$ cat src/rtl/axil2lb_pkg.sv
// axil2lb_pkg: shared definitions for the AXI4-Lite to Local Bus bridge.
//   RESP_OKAY - AXI response code; the bridge only ever returns OKAY.
//   w_state_e - write-channel FSM states (kept in the top module).
//   r_state_e - read-channel FSM states (kept in axil2lb_rch).
package axil2lb_pkg;

  localparam logic [1:0] RESP_OKAY = 2'b00;

  typedef enum logic [1:0] {
    W_IDLE,
    W_LB,
    W_RESP
  } w_state_e;

  typedef enum logic [1:0] {
    R_IDLE,
    R_LB,
    R_RESP
  } r_state_e;

endpackage

$ cat src/rtl/axil2lb_rch.sv
// axil2lb_rch: read channel of the AXI4-Lite to Local Bus bridge.
//   clk, rst                         - clock, asynchronous active-high reset
//   axil_araddr/arvalid/arready      - AXI read address channel (slave side)
//   axil_rdata/rresp/rvalid/rready   - AXI read data channel (slave side)
//   lb_raddr/lb_ren                  - Local Bus read request (held until lb_rvalid)
//   lb_rdata/lb_rvalid               - Local Bus read return
module axil2lb_rch
  import axil2lb_pkg::*;
#(
  parameter int ADDR_W = 16,
  parameter int DATA_W = 32
) (
  input  logic              clk,
  input  logic              rst,
  input  logic [ADDR_W-1:0] axil_araddr,
  input  logic              axil_arvalid,
  output logic              axil_arready,
  output logic [DATA_W-1:0] axil_rdata,
  output logic [1:0]        axil_rresp,
  output logic              axil_rvalid,
  input  logic              axil_rready,
  output logic [ADDR_W-1:0] lb_raddr,
  output logic              lb_ren,
  input  logic [DATA_W-1:0] lb_rdata,
  input  logic              lb_rvalid
);

  r_state_e state;

  // Gated with rst so arready is low throughout reset but high on the very
  // first cycle after it falls, without waiting for a clock edge.
  assign axil_arready = (state == R_IDLE) && !rst;
  assign axil_rresp   = RESP_OKAY;

  always_ff @(posedge clk or posedge rst) begin
    if (rst) begin
      state       <= R_IDLE;
      lb_raddr    <= '0;
      lb_ren      <= 1'b0;
      axil_rdata  <= '0;
      axil_rvalid <= 1'b0;
    end else begin
      unique case (state)
        R_IDLE: begin
          if (axil_arvalid) begin
            lb_raddr <= axil_araddr;
            lb_ren   <= 1'b1;
            state    <= R_LB;
          end
        end
        R_LB: begin
          if (lb_rvalid) begin
            axil_rdata  <= lb_rdata;
            lb_ren      <= 1'b0;
            axil_rvalid <= 1'b1;
            state       <= R_RESP;
          end
        end
        R_RESP: begin
          if (axil_rready) begin
            axil_rvalid <= 1'b0;
            state       <= R_IDLE;
          end
        end
        default: begin
          state       <= R_IDLE;
          lb_ren      <= 1'b0;
          axil_rvalid <= 1'b0;
        end
      endcase
    end
  end

endmodule

$ cat src/rtl/axil2lb.sv
// axil2lb: AXI4-Lite slave to simple Local Bus master bridge.
//   clk, rst                            - clock, asynchronous active-high reset
//   axil_aw*, axil_w*, axil_b*          - AXI write channels (slave side)
//   axil_ar*, axil_r*                   - AXI read channels (slave side)
//   lb_waddr/wdata/wstrb/wen, lb_wready - Local Bus write (wen held until wready)
//   lb_raddr/ren, lb_rdata/rvalid       - Local Bus read (ren held until rvalid)
// Write and read paths are independent; no ordering between them is implied.
module axil2lb
  import axil2lb_pkg::*;
#(
  parameter int ADDR_W = 16,
  parameter int DATA_W = 32,
  parameter int STRB_W = DATA_W / 8
) (
  input  logic              clk,
  input  logic              rst,
  input  logic [ADDR_W-1:0] axil_awaddr,
  input  logic              axil_awvalid,
  output logic              axil_awready,
  input  logic [DATA_W-1:0] axil_wdata,
  input  logic [STRB_W-1:0] axil_wstrb,
  input  logic              axil_wvalid,
  output logic              axil_wready,
  output logic [1:0]        axil_bresp,
  output logic              axil_bvalid,
  input  logic              axil_bready,
  input  logic [ADDR_W-1:0] axil_araddr,
  input  logic              axil_arvalid,
  output logic              axil_arready,
  output logic [DATA_W-1:0] axil_rdata,
  output logic [1:0]        axil_rresp,
  output logic              axil_rvalid,
  input  logic              axil_rready,
  output logic [ADDR_W-1:0] lb_waddr,
  output logic [DATA_W-1:0] lb_wdata,
  output logic [STRB_W-1:0] lb_wstrb,
  output logic              lb_wen,
  input  logic              lb_wready,
  output logic [ADDR_W-1:0] lb_raddr,
  output logic              lb_ren,
  input  logic [DATA_W-1:0] lb_rdata,
  input  logic              lb_rvalid
);

  w_state_e w_state;
  logic     aw_held;
  logic     w_held;
  logic     aw_hs;
  logic     w_hs;

  // Each channel stays ready in W_IDLE until its own beat has been captured,
  // so AW and W may arrive in either order or together.
  assign axil_awready = (w_state == W_IDLE) && !aw_held && !rst;
  assign axil_wready  = (w_state == W_IDLE) && !w_held && !rst;
  assign axil_bresp   = RESP_OKAY;

  assign aw_hs = axil_awvalid && axil_awready;
  assign w_hs  = axil_wvalid && axil_wready;

  always_ff @(posedge clk or posedge rst) begin
    if (rst) begin
      w_state     <= W_IDLE;
      aw_held     <= 1'b0;
      w_held      <= 1'b0;
      lb_waddr    <= '0;
      lb_wdata    <= '0;
      lb_wstrb    <= '0;
      lb_wen      <= 1'b0;
      axil_bvalid <= 1'b0;
    end else begin
      unique case (w_state)
        W_IDLE: begin
          if (aw_hs) begin
            lb_waddr <= axil_awaddr;
            aw_held  <= 1'b1;
          end
          if (w_hs) begin
            lb_wdata <= axil_wdata;
            lb_wstrb <= axil_wstrb;
            w_held   <= 1'b1;
          end
          // Leave on the edge that completes the pair, not one cycle later.
          if ((aw_held || aw_hs) && (w_held || w_hs)) begin
            lb_wen  <= 1'b1;
            w_state <= W_LB;
          end
        end
        W_LB: begin
          if (lb_wready) begin
            lb_wen      <= 1'b0;
            axil_bvalid <= 1'b1;
            w_state     <= W_RESP;
          end
        end
        W_RESP: begin
          if (axil_bready) begin
            axil_bvalid <= 1'b0;
            aw_held     <= 1'b0;
            w_held      <= 1'b0;
            w_state     <= W_IDLE;
          end
        end
        default: begin
          w_state     <= W_IDLE;
          aw_held     <= 1'b0;
          w_held      <= 1'b0;
          lb_wen      <= 1'b0;
          axil_bvalid <= 1'b0;
        end
      endcase
    end
  end

  axil2lb_rch #(
    .ADDR_W(ADDR_W),
    .DATA_W(DATA_W)
  ) u_rch (
    .clk          (clk),
    .rst          (rst),
    .axil_araddr  (axil_araddr),
    .axil_arvalid (axil_arvalid),
    .axil_arready (axil_arready),
    .axil_rdata   (axil_rdata),
    .axil_rresp   (axil_rresp),
    .axil_rvalid  (axil_rvalid),
    .axil_rready  (axil_rready),
    .lb_raddr     (lb_raddr),
    .lb_ren       (lb_ren),
    .lb_rdata     (lb_rdata),
    .lb_rvalid    (lb_rvalid)
  );

endmodule

$ cat config.mk
export PLATFORM = asap7
export DESIGN_NAME = axil2lb
export DESIGN_NICKNAME = d
export VERILOG_FILES = /design/src/rtl/axil2lb_pkg.sv /design/src/rtl/axil2lb_rch.sv /design/src/rtl/axil2lb.sv
export SDC_FILE = /design/constraint.sdc
export NUM_CORES = 1
export LEC_CHECK = 0
export BUFFER_PORTS_ARGS = -buffer_cell BUFx2_ASAP7_75t_R
export CORE_MARGIN = 0.75
export CORE_UTILIZATION = 43
export CORNER = BC
export CTS_BUF_LIST = BUFx4_ASAP7_75t_R
export CTS_CLUSTER_DIAMETER = 30
export DETAILED_ROUTE_END_ITERATION = 12
export PLACE_DENSITY_LB_ADDON = 0.12
export REMOVE_ABC_BUFFERS = 1
export SYNTH_ARGS = -nofsm -noshare
export SYNTH_HDL_FRONTEND = slang
export SYNTH_SLANG_ARGS = --single-unit
$ cat constraint.sdc
# times in ps, capacitances in fF
create_clock -name clk -period 560 [get_ports clk]
set_input_delay 112 -clock clk [delete_from_list [all_inputs] [get_ports clk]]
set_output_delay 112 -clock clk [all_outputs]
set_load 2 [all_outputs]
==> results.json, run 1 <==
{
  "status": "finished, final reports clean",
  "rsz0062_at_grt": "false",
  "dpl.hpwl_mm": 1.22,
  "worst_ep_arrival_time_ps": 299,
  "cts_sinks": 110,
  "slew_violations": 0,
  "synth_cell_types": 25,
  "synth_top_area_frac": 0.539,
  "wl_m3_um": 800,
  "std_cell_rows": 49,
  "fin_crit_sh": 0.735,
  "timing.final.ws_setup_ps": 149,
  "yosys_warnings": 1,
  "fin_nets": 942,
  "m4_length_um": 203,
  "grtUsageTotal": 0.0945,
  "ios": 220,
  "drcViolationCount": 0,
  "clock_skew_ps": 3.50,
  "gp_congestion": 0.571,
  "power_frac_comb": 0.486,
  "worst_pin_slew_ps": 205,
  "drive_gt1_frac": 0.378,
  "htreeDepth": 3,
  "cts_buffer_depth": 2,
  "core_area_um2": 177,
  "holdBufCountCts": 0,
  "ant_nets": 0,
  "clk_pin_slew_worst_paths_ps": 23,
  "startpoint_type": "input pin",
  "fin_cells": 936,
  "yosys.area.top_type": "DFFASRHQNx1",
  "worstRegToRegCells": 3,
  "grt_pass1_vias": 5849,
  "cap_violations": 0,
  "rrSetupSlack_ps": 319,
  "pwr-share-seq": 0.416,
  "hp-class": "flop to flop",
  "synth_ff_type": "DFFASRHQNx1",
  "yosysSeqAreaShare": 0.539,
  "grt_max_degree": 71,
  "hold_depth": 1,
  "min-delay-start": "u_rch.axil_rdata[30]",
  "die_w_um": 14.9,
  "port_buffers": 215,
  "num_antenna_cells": 0,
  "clk_latency_ps": 50,
  "fmax_ghz": 2.43,
  "hold_end": "u_rch.axil_rdata[30]",
  "ys_top_cells_by_count": "147 x INVx1, 110 x DFFASRHQNx1, 71 x OA21x2, 52 x OR5x1, 36 x BUFx2",
  "crit_type": "input pin to output port",
  "area_growth_pct": 27.5,
  "cts.repair.resized": 0,
  "tritoncts": "built",
  "synth_cells": 539,
  "floorplan.initialDensity": 0.437,
  "finalSetupViolCount": 0,
  "firstDrtPassIters": 4,
  "p_clk_frac": 0.097,
  "place_ws_ps": 168,
  "switching_share": 0.385,
  "r2r_start": "w_state[1]",
  "ys_seq_elements": 110,
  "power.net_switching_mw": 0.568,
  "die_h_um": 14.9,
  "synthArstFlopShare": 1.00,
  "vias_per_cell": 6.47,
  "final_cell_area_um2": 98.6,
  "powerDensity_mw_per_mm2": 15000,
  "syn_area_um2": 77.4,
  "relSlewSlack": 0.359,
  "cp_max_fo": 70,
  "synthTopCellsByArea": "DFFASRHQNx1 54%, OA21x2 9.4%, INVx1 8.3%",
  "cp-end-kind": "output port",
  "max-vdd-ir-drop_v": 0.00289,
  "post_dp_cell_area_um2": 97.2,
  "finalSetupTns_ps": 0,
  "die_area_um2": 222,
  "detail_route.wl_per_cell_um": 1.86,
  "cts_setup_buffers": 0,
  "synth.avg_cell_area_um2": 0.144,
  "wl_m2_um": 639,
  "vias": 6052,
  "dp_cells": 920,
  "routed_wl_mm": 1.74,
  "synth.most_common_cell": "INVx1",
  "crit_required_ps": 448,
  "overflow": 0,
  "final_hold_viol_count": 0,
  "leakage_nw": 43.6,
  "period_minus_slack_ps": 411,
  "root_buffer": "BUFx4",
  "numCtsBuffers": 9,
  "fillers": 950,
  "r2r_end": "lb_wstrb[3]",
  "drt_iter0_drc": 115,
  "internal_power_mw": 0.906,
  "grt_pass1_wl_mm": 2.77
}
[metrics by stage]
| step | hold slack [ps] | utilization | power (mW) |
|---|---|---|---|
| 2_1_floorplan | 38.1 | - | 1.10 |
| 3_3_place_gp | 39.0 | 0.549 | 1.33 |
| 3_5_place_dp | 39.5 | 0.549 | 1.34 |
| 4_1_cts | 39.7 | 0.557 | 1.48 |
| 5_1_grt | 40.3 | 0.557 | 1.53 |
| 6_report | 39.4 | 0.557 | 1.47 |
[logic make-up after synthesis]
kind of cell,after synthesis,share of synthesized area
buffers and inverters,196,0.136
DFF,110,0.539
other,2,0.00113
and+or+nand+nor,116,0.164
AOI/OAI and AO/OA,115,0.160
[metal layers]
layer	share of wire	vias to the layer above	track usage
M3	0.46	471	0.177
M4	0.12	121	0.0421
M1	-	2255	-
M6	0	0	0
M5	0.056	0	0.0399
M2	0.37	3205	0.209
M7	0	-	0
[flip-flops by register name, indices dropped and copies added (netlist names)]
register	cells
u_rch.state	2
u_rch.axil_rdata	32
w_state	2
w_held	1
u_rch.lb_raddr	16
lb_wstrb	4
lb_wdata	32
u_rch.axil_rvalid	1
lb_wen	1
axil_bvalid	1
aw_held	1
u_rch.lb_ren	1
lb_waddr	16
[critical path, cell delays in order]
cell	delay, ps
BUFx2	53
INVx8	52
AND4x2	32
BUFx2	16
[layout by cell type (no fill, tap or decap), drive strengths merged, types with 3 or more instances in the layout]
master | netlist | final
TIELO | 1 | 4
OA21 | 71 | 71
AO21 | 6 | 6
BUF | 47 | 227
NAND2 | 19 | 19
AOI21 | 32 | 32
OR5 | 52 | 52
AO32 | 3 | 3
AND4 | 34 | 34
AND2 | 4 | 4
DFFASRHQN | 110 | 110
TIEHI | 1 | 110
INV | 149 | 156
[final cells by class]
type	count	area, um^2	area share
Clock inverter	7	0.510	0.00517
Inverter	149	6.63	0.0673
Tie cell	114	4.99	0.0506
Tap cell	98	2.86	0.0290
Clock buffer	9	0.919	0.00931
Timing Repair Buffer	218	15.9	0.162
Multi-Input combinational cell	231	25.1	0.254
Sequential cell	110	41.7	0.423
[power groups by stage]
stage / Clock [mW] / Sequential [mW] / Combinational [mW]
final: 0.143 / 0.614 / 0.717
after global routing: 0.154 / 0.623 / 0.752
after CTS: 0.146 / 0.615 / 0.721
after detailed placement: 0 / 0.625 / 0.719
after global placement: 0 / 0.623 / 0.712
after floorplan: 0 / 0.625 / 0.477
[how the worst max path moves through the flow]
stage	startpoint	end	slack (ps)	cells past startpoint
after floorplan	rst	axil_awready	269	2
after global placement	rst	axil_awready	170	4
after detailed placement	rst	axil_awready	168	4
after CTS	rst	axil_awready	169	4
after global routing	rst	axil_wready	149	4
final	rst	axil_awready	149	4
Note: power is estimated with default switching activity, not from simulation.
==> run 2, diff against run 1 <==
clock period = 358 ps   (was 560 ps; I/O delays follow)
==> results.json, run 2 (synthesis gave the netlist of run 1 again) <==
{
  "grt_pass1_vias": 5941,
  "cts_buffer_depth": 2,
  "critPathSlowestCell": "DFFASRHQNx1",
  "period_minus_slack_ps": 249,
  "clk_pin_slew_worst_paths_ps": 24,
  "cts.repair.resized": 0,
  "r2r_start": "w_state[1]",
  "fmax_ghz": 4.02,
  "tritoncts": "built",
  "max-vdd-ir-drop_v": 0.00490,
  "worst_pin_slew_ps": 189,
  "grt_pass1_wl_mm": 2.78,
  "final_hold_viol_count": 0,
  "final_cell_area_um2": 99.0,
  "holdBufCountCts": 0,
  "cp_max_fo": 11,
  "crit_required_ps": 286,
  "worstPathBufferInverterCount": 1,
  "leakage_nw": 43.9,
  "cts_setup_buffers": 0,
  "clock_skew_ps": 3.39,
  "timing.final.ws_setup_ps": 109,
  "worst_ep_arrival_time_ps": 177,
  "vias_per_cell": 6.57,
  "slew_violations": 0,
  "die_h_um": 14.9,
  "grt_max_degree": 65,
  "crit_path_start": "w_state[1]",
  "grtUsageTotal": 0.0947,
  "r2r_end": "lb_wdata[3]",
  "status": "finished, final reports clean",
  "powerDensity_mw_per_mm2": 23400,
  "ios": 220,
  "fin_crit_sh": 0.695,
  "cts_sinks": 110,
  "core_area_um2": 177,
  "critPathMaxStageDelay_ps": 75,
  "mostFrequentLayoutCells": "215 x BUFx2, 147 x INVx1, 110 x DFFASRHQNx1, 110 x TIEHIx1, 71 x OA21x2",
  "firstDrtPassIters": 4,
  "crit_end": "axil_wready",
  "area_growth_pct": 27.9,
  "port_buffers": 215,
  "rsz0062_at_grt": "false",
  "place_ws_ps": 101,
  "vias": 6171,
  "ant_nets": 0,
  "top_regs": "lb_wdata x32, u_rch.axil_rdata x32",
  "root_buffer": "BUFx4",
  "path_delay_family": "flip-flops",
  "num_antenna_cells": 0,
  "overflow": 0,
  "crit_chain": "AND4x2 -> BUFx2",
  "htreeDepth": 3,
  "floorplan.initialDensity": 0.437,
  "gp_congestion": 0.579,
  "std_cell_rows": 49,
  "rrSetupSlack_ps": 133,
  "finalSetupViolCount": 0,
  "layout_commonest_cell": "BUFx2",
  "worstRegToRegCells": 4,
  "drive_gt1_frac": 0.380,
  "crit_type": "flop to output port",
  "dpl.hpwl_mm": 1.24,
  "cp-end-kind": "output port",
  "relSlewSlack": 0.410,
  "detail_route.wl_per_cell_um": 1.85,
  "hp-class": "input pin to flop",
  "cap_violations": 0,
  "finalSetupTns_ps": 0,
  "numCtsBuffers": 9,
  "routed_wl_mm": 1.73,
  "clk_latency_ps": 49,
  "min-delay-start": "axil_araddr[6]",
  "fillers": 968,
  "worstSetupPathDepth": 2,
  "fin_nets": 945,
  "startpoint_type": "flop",
  "post_dp_cell_area_um2": 97.5,
  "drcViolationCount": 0,
  "drt_iter0_drc": 159,
  "die_area_um2": 222,
  "die_w_um": 14.9
}
## run 2: stage by stage
stage / util / hold WS [ps] / instances / power, mW
after floorplan: - / 38.1 / 604 / 1.72
after global placement: 0.550 / 39.2 / 923 / 2.09
after detailed placement: 0.550 / 39.6 / 923 / 2.10
after CTS: 0.559 / 31.2 / 939 / 2.33
after global routing: 0.559 / 29.4 / 939 / 2.41
final: 0.559 / 32.6 / 939 / 2.32
## run 2: worst reg2reg max path: stages (launching register included)
cell	delay (ps)
DFFASRHQNx1	74
NAND2x1	59
BUFx3	36
OR5x1	27
OA21x2	16
## run 2: worst min-delay path by stage
stage                                 endpoint  slack [ps]  cells after the start
final                        u_rch.lb_raddr[6]          33                      2
after global routing         u_rch.lb_raddr[2]          29                      2
after CTS                    u_rch.lb_raddr[2]          31                      2
after detailed placement  u_rch.axil_rdata[13]          40                      1
after global placement     u_rch.axil_rdata[7]          39                      1
after floorplan            u_rch.axil_rdata[0]          38                      1
## run 2: layer usage
layer	vias to the layer above	routed length [um]	GRT usage
M5	0	118	0.0483
M4	133	216	0.0368
M1	2261	-	-
M7	-	0	0
M6	0	0	0
M2	3256	608	0.211
M3	521	790	0.175
## run 2: layout make-up
type | count | area (um^2) | share of cell area
Clock buffer | 11 | 1.12 | 0.0113
Clock inverter | 5 | 0.423 | 0.00427
Tie cell | 114 | 4.99 | 0.0504
Timing Repair Buffer | 221 | 16.2 | 0.164
Sequential cell | 110 | 41.7 | 0.421
Multi-Input combinational cell | 231 | 25.1 | 0.253
Tap cell | 98 | 2.86 | 0.0289
Inverter | 149 | 6.63 | 0.0670
## run 2: power by group
group	total, mW	switching [mW]	internal [mW]
combinational	1.12	0.593	0.527
clock	0.236	0.153	0.0827
sequential	0.963	0.140	0.822
==> run 3, diff against run 2 <==
ABC_AREA = 1   (was unset)
clock period = 260 ps   (was 358 ps; I/O delays follow)
==> results.json, run 3 <==
{
  "period_minus_slack_ps": 246,
  "grt_pass1_vias": 5156,
  "clock_skew_ps": 3.26,
  "clk_pin_slew_worst_paths_ps": 23,
  "area_growth_pct": 32.2,
  "power.net_switching_mw": 1.15,
  "cts_buffer_depth": 2,
  "rrSetupSlack_ps": 49,
  "synthTopCellsByArea": "DFFASRHQNx1 58%, AO21x1 11%, NOR2x1 8.3%",
  "worst_ep_arrival_time_ps": 194,
  "hold_depth": 2,
  "fin_util": 0.579,
  "ys_top_cells_by_count": "119 x INVx1, 110 x DFFASRHQNx1, 92 x AO21x1, 68 x NOR2x1, 41 x AND3x1",
  "ios": 220,
  "fmax_ghz": 4.06,
  "finalSetupTns_ps": 0,
  "cp-end-kind": "output port",
  "fin_crit_sh": 0.947,
  "core_area_um2": 163,
  "top_regs": "lb_wdata x32, u_rch.axil_rdata x32",
  "final_cell_area_um2": 94.4,
  "leakage_nw": 39.4,
  "firstDrtPassIters": 4,
  "internal_power_mw": 1.89,
  "post_dp_cell_area_um2": 92.9,
  "drcViolationCount": 0,
  "yosys.area.top_type": "DFFASRHQNx1",
  "layout_commonest_cell": "BUFx2",
  "fin_nets": 926,
  "cp_max_fo": 17,
  "worstRegToRegCells": 5,
  "crit_type": "flop to output port",
  "port_buffers": 215,
  "min-delay-start": "axil_awaddr[5]",
  "ant_nets": 0,
  "synth_cell_types": 26,
  "vias_per_cell": 5.82,
  "die_area_um2": 207,
  "r2r_start": "w_state[0]",
  "rsz0062_at_grt": "false",
  "floorplan.initialDensity": 0.438,
  "drt_iter0_drc": 183,
  "synth.most_common_cell": "INVx1",
  "m4_length_um": 183,
  "final_hold_viol_count": 0,
  "crit_required_ps": 208,
  "die_w_um": 14.4,
  "worst_pin_slew_ps": 162,
  "dp_cells": 898,
  "std_cell_rows": 47,
  "slew_violations": 0,
  "max-vdd-ir-drop_v": 0.00666,
  "overflow": 0,
  "synth_ff_type": "DFFASRHQNx1",
  "powerDensity_mw_per_mm2": 32200,
  "startpoint_type": "flop",
  "root_buffer": "BUFx4",
  "grt_pass1_wl_mm": 2.39,
  "dpl.hpwl_mm": 1.14,
  "switching_share": 0.379,
  "drive_gt1_frac": 0.322,
  "num_antenna_cells": 0,
  "synth_cells": 498,
  "grtUsageTotal": 0.0882,
  "gp_congestion": 0.574,
  "hold_end": "lb_waddr[5]",
  "wl_m3_um": 669,
  "fin_cells": 915,
  "synth.avg_cell_area_um2": 0.143,
  "hp-class": "input pin to flop",
  "grt_max_degree": 59,
  "power_frac_comb": 0.484,
  "detail_route.wl_per_cell_um": 1.63,
  "vias": 5327,
  "yosysSeqAreaShare": 0.584,
  "clk_latency_ps": 49,
  "r2r_end": "lb_wstrb[1]",
  "finalSetupViolCount": 0,
  "syn_area_um2": 71.5,
  "routed_wl_mm": 1.49,
  "htreeDepth": 3,
  "ys_seq_elements": 110,
  "p_clk_frac": 0.099,
  "die_h_um": 14.4,
  "synth_top_area_frac": 0.584,
  "cts.repair.resized": 0,
  "status": "finished, final reports clean",
  "yosys_warnings": 1,
  "synthArstFlopShare": 1.00,
  "total_power_mw": 3.04,
  "wl_m2_um": 538,
  "cap_violations": 0,
  "pwr-share-seq": 0.417,
  "relSlewSlack": 0.493,
  "cts_sinks": 110,
  "numCtsBuffers": 9,
  "mostFrequentLayoutCells": "215 x BUFx2, 119 x INVx1, 110 x DFFASRHQNx1, 110 x TIEHIx1, 92 x AO21x1",
  "fillers": 904,
  "tritoncts": "built"
}
-- run 3: changes by cell type after synthesis, moves of 15 or more --
cell / change
AND4x1: -32
INVx1: -28
OR5x1: -52
OA21x2: -69
BUFx2: -16
NAND2x1: -15
AO21x1: +86
AOI21x1: -29
AND3x1: +39
NOR2x1: +68
-- run 3: cell families (layout without fill, tap and decap cells) --
logic type,count (synthesis),count (layout),synth area share
compound gates,115,115,0.148
buf+inv,151,362,0.115
flops,110,110,0.584
other cells,2,114,0.00122
simple gates,120,120,0.152
-- run 3: how the worst max path moves through the flow --
stage | start | endpoint | slack (ps)
floorplan | rst | lb_wdata[0] | -58
global placement | rst | w_state[0] | 44
detailed placement | rst | w_state[0] | 42
CTS | w_state[0] | axil_wready | 0.9
global route | w_state[1] | axil_wready | 6
finish | w_state[0] | axil_wready | 14
-- run 3: layer usage --
| layer | share of wire | global-route usage |
|---|---|---|
| M7 | 0 | 0 |
| M2 | 0.36 | 0.202 |
| M5 | 0.068 | 0.0439 |
| M3 | 0.45 | 0.162 |
| M6 | 0 | 0 |
| M4 | 0.12 | 0.0308 |
-- run 3: critical path, stage by stage (launching register included) --
cell and delay (ps):
DFFASRHQNx1 61, NAND2x2 24, NOR2x2 30, BUFx2 26
-- run 3: cell type report --
class	count	area (um^2)	share of cell area
tie cells	114	4.99	0.0528
clock inverters	5	0.335	0.00355
well taps	94	2.74	0.0290
flip-flops and latches	110	41.7	0.441
inverters	120	5.28	0.0559
multi-input cells	235	21.5	0.228
clock buffers	10	1.02	0.0108
repair buffers	227	16.9	0.179
-- run 3: timing repair --
item,CTS,global route
endpoints found under the hold margin,0,0
setup endpoints to repair,0,1
hold buffers,0,0
setup buffers,0,2
-- run 3: stage by stage --
| stage | hold WS, ps | worst slack, ps |
|---|---|---|
| 2_1_floorplan | 38.2 | -58.2 |
| 5_1_grt | 9.55 | 5.71 |
| 6_report | 12.7 | 13.8 |
| 4_1_cts | 10.7 | 0.869 |
| 3_5_place_dp | 40.5 | 41.6 |
| 3_3_place_gp | 40.4 | 44.3 |
-- run 3: power groups by stage --
stage	registers (mW)	clock network, mW	logic (mW)
after floorplan	1.27	0	1.00
after global placement	1.29	0	1.45
after detailed placement	1.29	0	1.46
after CTS	1.27	0.307	1.47
after global routing	1.29	0.322	1.55
final	1.27	0.300	1.47
